$ cat src/rtl/ysyx_22040237_id_stage.sv
// ysyx_22040237_id_stage: pipelined RV32I/RV64I decode stage with a registered
// decode bundle, valid/ready handshakes, flush and a sticky halt on ebreak.
`default_nettype none

module ysyx_22040237_id_stage #(
  parameter int XLEN = 64
) (
  input  logic            clk,
  input  logic            rst_n,
  input  logic            in_valid,
  output logic            in_ready,
  input  logic [XLEN-1:0] in_pc,
  input  logic [31:0]     in_inst,
  input  logic            flush,
  output logic [4:0]      rs1_addr,
  output logic [4:0]      rs2_addr,
  input  logic [XLEN-1:0] rs1_data,
  input  logic [XLEN-1:0] rs2_data,
  output logic            out_valid,
  input  logic            out_ready,
  output logic [XLEN-1:0] out_pc,
  output logic [XLEN-1:0] out_op1,
  output logic [XLEN-1:0] out_op2,
  output logic [XLEN-1:0] out_op1_jump,
  output logic [XLEN-1:0] out_op2_jump,
  output logic [XLEN-1:0] out_rs2_data,
  output logic [3:0]      out_alu_op,
  output logic            out_word,
  output logic            out_rd_w_en,
  output logic [4:0]      out_rd_addr,
  output logic            out_branch,
  output logic [2:0]      out_br_func3,
  output logic            out_jump,
  output logic            out_mem_r,
  output logic            out_mem_w,
  output logic [1:0]      out_mem_size,
  output logic            out_mem_unsigned,
  output logic            out_ebreak,
  output logic            out_invalid,
  output logic            halted,
  output logic [15:0]     invalid_cnt
);

  localparam bit RV64 = (XLEN == 64);

  localparam logic [6:0] OPC_OP        = 7'b0110011;
  localparam logic [6:0] OPC_OP_32     = 7'b0111011;
  localparam logic [6:0] OPC_OP_IMM    = 7'b0010011;
  localparam logic [6:0] OPC_OP_IMM_32 = 7'b0011011;
  localparam logic [6:0] OPC_LUI       = 7'b0110111;
  localparam logic [6:0] OPC_AUIPC     = 7'b0010111;
  localparam logic [6:0] OPC_JAL       = 7'b1101111;
  localparam logic [6:0] OPC_JALR      = 7'b1100111;
  localparam logic [6:0] OPC_BRANCH    = 7'b1100011;
  localparam logic [6:0] OPC_LOAD      = 7'b0000011;
  localparam logic [6:0] OPC_STORE     = 7'b0100011;
  localparam logic [6:0] OPC_SYSTEM    = 7'b1110011;

  localparam logic [3:0] ALU_ADD = 4'd0, ALU_SUB = 4'd1, ALU_SLL = 4'd2, ALU_SLT = 4'd3,
                         ALU_SLTU = 4'd4, ALU_XOR = 4'd5, ALU_SRL = 4'd6, ALU_SRA = 4'd7,
                         ALU_OR = 4'd8, ALU_AND = 4'd9;

  typedef struct packed {
    logic [XLEN-1:0] pc, op1, op2, op1j, op2j, rs2d;
    logic [3:0]      alu;
    logic            word, rdw;
    logic [4:0]      rd;
    logic            br;
    logic [2:0]      f3;
    logic            jump, mr, mw;
    logic [1:0]      size;
    logic            uns, ebreak, invalid;
  } bundle_t;

  function automatic logic [3:0] alu_of(input logic [2:0] f, input logic alt);
    case (f)
      3'b000:  alu_of = alt ? ALU_SUB : ALU_ADD;
      3'b001:  alu_of = ALU_SLL;
      3'b010:  alu_of = ALU_SLT;
      3'b011:  alu_of = ALU_SLTU;
      3'b100:  alu_of = ALU_XOR;
      3'b101:  alu_of = alt ? ALU_SRA : ALU_SRL;
      3'b110:  alu_of = ALU_OR;
      default: alu_of = ALU_AND;
    endcase
  endfunction

  logic [6:0]      opcode, f7;
  logic [2:0]      f3;
  logic [4:0]      rd;
  logic [XLEN-1:0] imm_i, imm_s, imm_b, imm_u, imm_j;
  logic            legal, rd_en, use_rs1, use_rs2;
  bundle_t         bundle_d, bundle_q;
  logic            valid_d, valid_q, halted_d, halted_q, accept;
  logic [15:0]     cnt_d, cnt_q;

  assign opcode = in_inst[6:0];
  assign f3     = in_inst[14:12];
  assign f7     = in_inst[31:25];
  assign rd     = in_inst[11:7];
  assign imm_i  = XLEN'($signed(in_inst[31:20]));
  assign imm_s  = XLEN'($signed({in_inst[31:25], in_inst[11:7]}));
  assign imm_b  = XLEN'($signed({in_inst[31], in_inst[7], in_inst[30:25], in_inst[11:8], 1'b0}));
  assign imm_u  = XLEN'($signed({in_inst[31:12], 12'b0}));
  assign imm_j  = XLEN'($signed({in_inst[31], in_inst[19:12], in_inst[20], in_inst[30:21], 1'b0}));

  always_comb begin
    bundle_d    = '0;
    bundle_d.pc = in_pc;
    legal       = 1'b0;
    rd_en       = 1'b0;
    use_rs1     = 1'b0;
    use_rs2     = 1'b0;
    case (opcode)
      OPC_OP, OPC_OP_32: begin
        legal = (opcode == OPC_OP) ?
                ((f7 == 7'h00) || (f7 == 7'h20 && (f3 == 3'b000 || f3 == 3'b101))) :
                (RV64 && (((f7 == 7'h00) && (f3 == 3'b000 || f3 == 3'b001 || f3 == 3'b101)) ||
                          ((f7 == 7'h20) && (f3 == 3'b000 || f3 == 3'b101))));
        {use_rs1, use_rs2, rd_en} = 3'b111;
        bundle_d.op1  = rs1_data;
        bundle_d.op2  = rs2_data;
        bundle_d.alu  = alu_of(f3, in_inst[30]);
        bundle_d.word = (opcode == OPC_OP_32);
      end
      OPC_OP_IMM: begin
        // RV64 shifts take a 6-bit shamt, so only inst[31:26] must be clean
        case (f3)
          3'b001:  legal = RV64 ? (in_inst[31:26] == 6'h00) : (f7 == 7'h00);
          3'b101:  legal = RV64 ? (in_inst[31:26] == 6'h00 || in_inst[31:26] == 6'h10) :
                                  (f7 == 7'h00 || f7 == 7'h20);
          default: legal = 1'b1;
        endcase
        {use_rs1, rd_en} = 2'b11;
        bundle_d.op1 = rs1_data;
        bundle_d.op2 = imm_i;
        bundle_d.alu = alu_of(f3, (f3 == 3'b101) && in_inst[30]);
      end
      OPC_OP_IMM_32: begin
        legal = RV64 && ((f3 == 3'b000) || (f3 == 3'b001 && f7 == 7'h00) ||
                         (f3 == 3'b101 && (f7 == 7'h00 || f7 == 7'h20)));
        {use_rs1, rd_en} = 2'b11;
        bundle_d.op1  = rs1_data;
        bundle_d.op2  = imm_i;
        bundle_d.alu  = alu_of(f3, (f3 == 3'b101) && in_inst[30]);
        bundle_d.word = 1'b1;
      end
      OPC_LUI, OPC_AUIPC: begin
        legal        = 1'b1;
        rd_en        = 1'b1;
        bundle_d.op1 = (opcode == OPC_AUIPC) ? in_pc : '0;
        bundle_d.op2 = imm_u;
      end
      OPC_JAL, OPC_JALR: begin
        legal         = (opcode == OPC_JAL) || (f3 == 3'b000);
        rd_en         = 1'b1;
        use_rs1       = (opcode == OPC_JALR);
        bundle_d.op1  = in_pc;
        bundle_d.op2  = XLEN'(4);
        bundle_d.op1j = (opcode == OPC_JAL) ? in_pc : rs1_data;
        bundle_d.op2j = (opcode == OPC_JAL) ? imm_j : imm_i;
        bundle_d.jump = 1'b1;
      end
      OPC_BRANCH: begin
        legal = (f3 != 3'b010) && (f3 != 3'b011);
        {use_rs1, use_rs2} = 2'b11;
        bundle_d.op1  = rs1_data;
        bundle_d.op2  = rs2_data;
        bundle_d.alu  = ALU_SUB;
        bundle_d.op1j = in_pc;
        bundle_d.op2j = imm_b;
        bundle_d.br   = 1'b1;
        bundle_d.f3   = f3;
      end
      OPC_LOAD: begin
        legal = (f3 != 3'b111) && (RV64 || (f3 != 3'b011 && f3 != 3'b110));
        {use_rs1, rd_en} = 2'b11;
        bundle_d.op1  = rs1_data;
        bundle_d.op2  = imm_i;
        bundle_d.mr   = 1'b1;
        bundle_d.size = f3[1:0];
        bundle_d.uns  = f3[2];
      end
      OPC_STORE: begin
        legal = (f3[2] == 1'b0) && (RV64 || f3 != 3'b011);
        {use_rs1, use_rs2} = 2'b11;
        bundle_d.op1  = rs1_data;
        bundle_d.op2  = imm_s;
        bundle_d.rs2d = rs2_data;
        bundle_d.mw   = 1'b1;
        bundle_d.size = f3[1:0];
      end
      OPC_SYSTEM: begin
        legal           = (in_inst == 32'h0010_0073);
        bundle_d.ebreak = 1'b1;
      end
      default: legal = 1'b0;
    endcase
    if (!legal) begin
      bundle_d         = '0;
      bundle_d.pc      = in_pc;
      bundle_d.invalid = 1'b1;
      use_rs1          = 1'b0;
      use_rs2          = 1'b0;
    end
    bundle_d.rdw = legal && rd_en && (rd != 5'd0);
    bundle_d.rd  = bundle_d.rdw ? rd : 5'd0;
  end

  assign rs1_addr = use_rs1 ? in_inst[19:15] : 5'd0;
  assign rs2_addr = use_rs2 ? in_inst[24:20] : 5'd0;
  assign in_ready = ~halted_q & (~valid_q | out_ready);
  assign accept   = in_valid & in_ready & ~flush;

  // flush outranks acceptance; a consumed bundle drops only when nothing replaces it
  always_comb begin
    valid_d  = valid_q;
    halted_d = halted_q | (accept & bundle_d.ebreak);
    cnt_d    = cnt_q;
    if (flush)          valid_d = 1'b0;
    else if (accept)    valid_d = 1'b1;
    else if (out_ready) valid_d = 1'b0;
    if (accept && bundle_d.invalid && cnt_q != 16'hFFFF) cnt_d = cnt_q + 16'd1;
  end

  always_ff @(posedge clk or negedge rst_n) begin
    if (!rst_n) begin
      valid_q  <= 1'b0;
      bundle_q <= '0;
      halted_q <= 1'b0;
      cnt_q    <= 16'd0;
    end else begin
      valid_q  <= valid_d;
      halted_q <= halted_d;
      cnt_q    <= cnt_d;
      if (accept) bundle_q <= bundle_d;
    end
  end

  assign out_valid        = valid_q;
  assign out_pc           = bundle_q.pc;
  assign out_op1          = bundle_q.op1;
  assign out_op2          = bundle_q.op2;
  assign out_op1_jump     = bundle_q.op1j;
  assign out_op2_jump     = bundle_q.op2j;
  assign out_rs2_data     = bundle_q.rs2d;
  assign out_alu_op       = bundle_q.alu;
  assign out_word         = bundle_q.word;
  assign out_rd_w_en      = bundle_q.rdw;
  assign out_rd_addr      = bundle_q.rd;
  assign out_branch       = bundle_q.br;
  assign out_br_func3     = bundle_q.f3;
  assign out_jump         = bundle_q.jump;
  assign out_mem_r        = bundle_q.mr;
  assign out_mem_w        = bundle_q.mw;
  assign out_mem_size     = bundle_q.size;
  assign out_mem_unsigned = bundle_q.uns;
  assign out_ebreak       = bundle_q.ebreak;
  assign out_invalid      = bundle_q.invalid;
  assign halted           = halted_q;
  assign invalid_cnt      = cnt_q;

endmodule

`default_nettype wire

$ cat config.mk
export PLATFORM = ihp-sg13g2
export DESIGN_NAME = ysyx_22040237_id_stage
export DESIGN_NICKNAME = d
export VERILOG_FILES = /design/src/rtl/ysyx_22040237_id_stage.sv
export SDC_FILE = /design/constraint.sdc
export NUM_CORES = 1
export LEC_CHECK = 0
export BUFFER_PORTS_ARGS = -buffer_cell sg13g2_buf_2
export CAP_MARGIN = 20
export CELL_PAD_IN_SITES_DETAIL_PLACEMENT = 1
export CELL_PAD_IN_SITES_GLOBAL_PLACEMENT = 1
export CORE_ASPECT_RATIO = 1.1
export CORE_MARGIN = 25
export CORE_UTILIZATION = 40
export CTS_CLUSTER_SIZE = 6
export DETAILED_ROUTE_END_ITERATION = 8
export PLACE_DENSITY = 0.85
export SLEW_MARGIN = 20
export SYNTH_ARGS = -nofsm -noshare
export SYNTH_HDL_FRONTEND = slang
export SYNTH_SLANG_ARGS = --single-unit
$ cat constraint.sdc
create_clock -name clk -period 3.6 [get_ports clk]
set_input_delay 0.72 -clock clk [delete_from_list [all_inputs] [get_ports clk]]
set_output_delay 0.72 -clock clk [all_outputs]
set_load 0.1 [all_outputs]
# [Word-level counts from Yosys, hierarchy flattened]
# Index checks and enable logic that the tools add are counted.
[totals] mem_bits_rw=0 inputBits=229 latchBits=0 output_inout_bits=436 mem_count=0 register_bits=425 romBits=0
[classes] add_sub_neg=1 n_lt_le_gt_ge=0 div=0 eq_ne=25 n_bitwise=10 n_shift=0 multipliers=0 reduce_logical=35 muxes=36
[op_table] operator="$pmux 128 s5" count=1
[op_table] operator="$mux 343" count=1
[op_table] operator="$pmux 128 s2" count=1
[op_table] operator="$mux 64" count=3
[op_table] operator="$pmux 4 s7" count=2
[op_table] operator="$eq 7x6->1 const B" count=5
[op_table] operator="$eq 32x21->1 const B" count=1
[op_table] operator="$eq 7x7->1 const B" count=4
[op_table] operator="$eq 7x5->1 const B" count=3
[op_table] operator="$mux 20" count=1
[op_table] operator="$mux 1" count=17
[op_table] operator="$add 16x1->16 const B" count=1
[op_table] operator="$ne 16x16->1 const B" count=1
[op_table] operator="$mux 5" count=3
[op_table] operator="$pmux 4 s3" count=1
[op_table] operator="$logic_and 1x1->1" count=10
[op_table] operator="$logic_or 1x1->1" count=10
[op_table] operator="$reduce_or 2->1" count=5
[op_table] operator="$eq 3x3->1 const B" count=3
[op_table] operator="$pmux 1 s9" count=1
[op_table] operator="$reduce_or 9->1" count=1
[op_table] operator="$eq 7x2->1 const B" count=1
[op_table] operator="$logic_not 7->1" count=1
[op_table] operator="$reduce_or 7->1" count=1
[op_table] operator="other kinds (17)" count=29

# [Longest topological paths before layout]
[depth] ltp_word=10 mapped_depth=12 ltp_nobuf=7

# [Least setup slack after synthesis]
# No wires, ideal clock.
[synth_path] path_kind="input to output" from="input in_inst[5]" to="output rs1_addr[0]" t_required_ns=2.880 n_path_buf=4 cell_stages=11 t_arrival_ns=2.086 slack_ns=0.794 cell_sequence="buf_4 nor2b_2 and4_1 buf_4 a21o_1 nor4_1 and2_1 buf_8 buf_8 nor3_2 and2_1"
[synth_via] elab_chain_cells=5 word_cells_on_any_way=23 cone_classes="eq/ne (13); mux (5); reduce/logical (5)"
[synth_lines] item="start: declaration" line="13" rtl="input logic [31:0] in_inst,"
[synth_lines] item="$eq 7x6->1, or another cell as far along" line="114, 116"
[synth_lines] item="$reduce_or 7->1 (no line), or another cell as far along"
[synth_lines] item="$pmux 1 s2 / $pmux 1 s9 (equally long branches)" line="114" rtl="case (opcode)"
[synth_lines] item="$mux 1 *" line="199" rtl="if (!legal) begin"
[synth_lines] item="$mux 5 *" line="210" rtl="assign rs1_addr = use_rs1 ? in_inst[19:15] : 5'd0;"
[synth_lines] item="end: declaration" line="15" rtl="output logic [4:0] rs1_addr,"
# Mark *: on every way between the ends. The rest lies on a longest branch, timed or not.

# [Worst setup path after layout]
[layout_path] from="input in_inst[31]" to="output rs2_addr[3]"
[layout_via] elab_chain_cells=7 word_cells_on_any_way=20 cone_classes="eq/ne (3); mux (5); reduce/logical (12)"
[layout_lines] item="$eq 7x6->1 / $logic_not 7->1 (equally long branches)"
[layout_lines] item="$logic_and 1x1->1, or another cell as far along" line="117, 119"
[layout_lines] item="$logic_or 1x1->1, or another cell as far along" line="118" rtl="(RV64 && (((f7 == 7'h00) && (f3 == 3'b000 || f3 == 3'b001 || f3 == 3'b101)) ||"
[layout_lines] item="$mux 1 / $logic_or 1x1->1 (equally long branches)" line="116, 140"
[layout_lines] item="$pmux 1 s9 *" line="114"
[layout_lines] item="$mux 1 *" line="199"
[layout_lines] item="$mux 5 *" line="211" rtl="assign rs2_addr = use_rs2 ? in_inst[24:20] : 5'd0;"
[layout_lines] item="end: declaration" line="16" rtl="output logic [4:0] rs2_addr,"
# Marked as above.

==> results.py <==
metrics = {
    "status": {
        "violations": "max-fanout violations",
        "status": "complete, but fails checks",
    },
    "floorplanning": {
        "row_count": 77,
        "tapCellCount": 0,
        "die_height_um": 346,
        "pin_count": 665,
        "die_w_um": 319,
        "initial_utilization_pct": 40.7,
        "die_area_um2": 110000,
        "coreArea_um2": 78100,
    },
    "placement": {
        "port_buffers": 664,
        "gp_congestion": 0.657,
        "hpwl_um": 91900,
        "pre_cts_ws_ps": 572,
    },
    "routing": {
        "vias": 17700,
        "via_per_inst": 6.99,
        "wl_per_cell_um": 46.4,
        "post-route-drc-count": 0,
        "drt_iter0_drc": 1437,
        "wirelength_um": 118000,
        "ant_nets": 0,
        "drt_pass1_iterations": 5,
    },
    "sta": {
        "fmax_mhz": 333,
        "hold_violations": 0,
        "finClkSkew_ps": 16.8,
        "drv_fanout": 1,
        "finalCritPeriodShare_pct": 83.4,
        "setup_violations": 0,
        "min_period_ps": 3000,
        "slew_violations": 0,
        "setup_slack_ps": 597,
        "hold-worst-slack_ps": 279,
        "worst_slew_pin_slew_ps": 540,
        "relSlewSlack_pct": 78.5,
        "tns_ps": 0,
        "rsz0062_at_grt": "false",
    },
    "power": {
        "ir_worst_vdd_uv": 6000,
        "swShare_pct": 21.0,
        "clkPwrFrac_pct": 39.4,
        "p_switching_uw": 2530,
        "p_int_uw": 9510,
        "power_density_nw_per_um2": 287,
        "total_power_uw": 12000,
        "seqPwrFrac_pct": 50.1,
        "pwr-share-comb_pct": 10.5,
        "p_leak_uw": 2.31,
    },
    "global_routing": {
        "grt_pass1_wl_um": 164000,
        "antenna_found_initial": 0,
        "grt_use_total_pct": 13.4,
        "grt-ovfl-total": 0,
        "first_global_vias": 17900,
        "grt_max_degree": 17,
    },
    "clock_tree": {
        "tritoncts": "built",
        "cts_buffers": 81,
        "hold_buffers": 0,
        "cts-htree-levels": 4,
        "post_cts_resized": 0,
        "clock_sinks": 382,
        "path_clk_slew_ps": 20,
        "clockBufferDepth": 3,
        "clock_latency_ps": 330,
        "root_buffer": "buf_16",
        "postCtsSetupBuffers": 0,
    },
    "final_layout": {
        "diodes": 0,
        "synthToLayoutAreaGrowth_pct": 32.3,
        "final_util_pct": 53.8,
        "nets": 2769,
        "drive_gt1_share_pct": 30.5,
    },
    "job": {
        "drv_cap": 0,
    },
    "logic_synthesis": {
        "syn_area_per_cell_um2": 18.5,
        "synth_top_area_cell": "dfrbpq_1",
        "synth_top_cell_area_share_pct": 58.9,
        "synth.distinct_cells": 36,
        "synth_nets": 1943,
        "netlist_top_cells_count": "dfrbpq_1, nand2_1, o21ai_1",
        "post-synth-top-count-cell": "dfrbpq_1",
        "netlist_instances": 1714,
        "ys_seq_area_share_pct": 58.9,
        "synth-seq-cells": 382,
        "ys.warnings.count": 1,
        "synth_top_flop_cell": "dfrbpq_1",
        "synth_area_um2": 31800,
        "synth_area_leaders": "dfrbpq_1, nand2_1, o21ai_1",
    },
    "min_path": {
        "holdCritPathClass": "register to register",
    },
    "worst_setup_path": {
        "crit_type": "input port to output port",
        "end_kind": "output port",
        "cp.arrival_ps": 2280,
        "startpoint_type": "input port",
        "critical_path_required_ps": 2880,
        "cp_max_fo": 5,
    },
}
registers in the layout, summed over array words and instances (netlist names):
signal / cells
out_op1: 64
out_op1_jump: 64
out_op2: 64
out_pc: 64
out_rs2_data: 64
out_op2_jump: 21
invalid_cnt: 16
out_rd_addr: 5
out_alu_op: 4
out_br_func3: 3
out_mem_size: 2
halted: 1
out_branch: 1
out_ebreak: 1
out_invalid: 1
out_jump: 1
out_mem_r: 1
out_mem_unsigned: 1
out_mem_w: 1
out_rd_w_en: 1
out_valid: 1
out_word: 1
final timing paths:
path	startpoint	end	slack, ps	cells past startpoint
max	in_inst[31]	rs2_addr[3]	600	9
min	out_op1[61]$_DFFE_PN0P_	out_op1[61]$_DFFE_PN0P_	280	2
max reg2reg	out_valid$_DFFE_PN0P_	out_op1_jump[60]$_DFFE_PN0P_	1340	10
min reg2reg	out_op1[61]$_DFFE_PN0P_	out_op1[61]$_DFFE_PN0P_	280	2
max in group asynchronous	rst_n	out_rs2_data[23]$_DFFE_PN0P_	1890	5
min in group asynchronous	rst_n	out_op1[11]$_DFFE_PN0P_	740	1
through the flow:
step | area [um^2] | instances
5_1_grt | 42000 | 2539
3_3_place_gp | 38400 | 2457
4_1_cts | 42000 | 2539
2_1_floorplan | 31800 | 1714
6_report | 42000 | 2539
3_5_place_dp | 38400 | 2457
logic make-up (layout without fill, tap and decap cells):
kind of cell / count (synthesis) / in the layout / synth area share (%)
buffers and inverters: 217 / 1042 / 6.26
AOI/OAI and AO/OA: 522 / 522 / 17.0
muxes: 71 / 71 / 4.05
xor gates and xnor gates: 14 / 14 / 0.639
DFF: 382 / 382 / 58.9
and+or+nand+nor: 508 / 508 / 13.2
power by group through the flow:
stage	combinational (uW)	clock [uW]	sequential [uW]
3_3_place_gp	1220	0	6060
6_report	1270	4740	6040
2_1_floorplan	237	0	6640
3_5_place_dp	1240	0	6070
5_1_grt	1310	4910	6040
4_1_cts	1260	4740	6030
per-layer routing:
metal	track usage, %	vias up	share of wire, %	routed length [um]
Metal5	0.133	-	0.50	594
Metal4	0.632	43	4.6	5380
Metal3	22.0	795	46	54800
Metal2	31.9	8912	48	57100
Metal1	-	7996	-	-
worst max-delay path, cell delays in order:
cell	delay, ps
buf_2	100
or4_1	300
or4_1	240
nor4_2	130
nor4_1	100
and2_1	140
nor2_1	230
and2_1	200
buf_16	110
cells in the final DEF (no fill, tap or decap):
cell,instances
buf_2,669
dfrbpq_1,382
nand2_1,320
buf_1,260
o21ai_1,232
a22oi_1,145
buf_16,91
mux2_1,71
nor3_1,67
a21o_1,67
a21oi_1,49
a221oi_1,29
and2_1,24
inv_1,18
nand4_1,15
nor2_1,14
nand3_1,13
xnor2_1,13
nand2b_1,12
nor4_1,7
and3_1,6
nor2b_1,5
and4_1,4
or4_1,3
nor2_2,3
nand3b_1,3
nor4_2,3
or2_1,2
inv_2,2
or3_1,2
nor3_2,2
buf_8,2
nand2_2,1
nor2b_2,1
xor2_1,1
nand2b_2,1
final cells by class:
class                           instances  area (um^2)
Sequential cell                       382        18700
Timing Repair Buffer                  941         8460
Clock buffer                           81         3670
Inverter                               19          105
Multi-Input combinational cell       1115        11100
Clock inverter                          1         7.26
Fill cell                            5046        36100
Note: power is estimated with default switching activity, not from simulation.
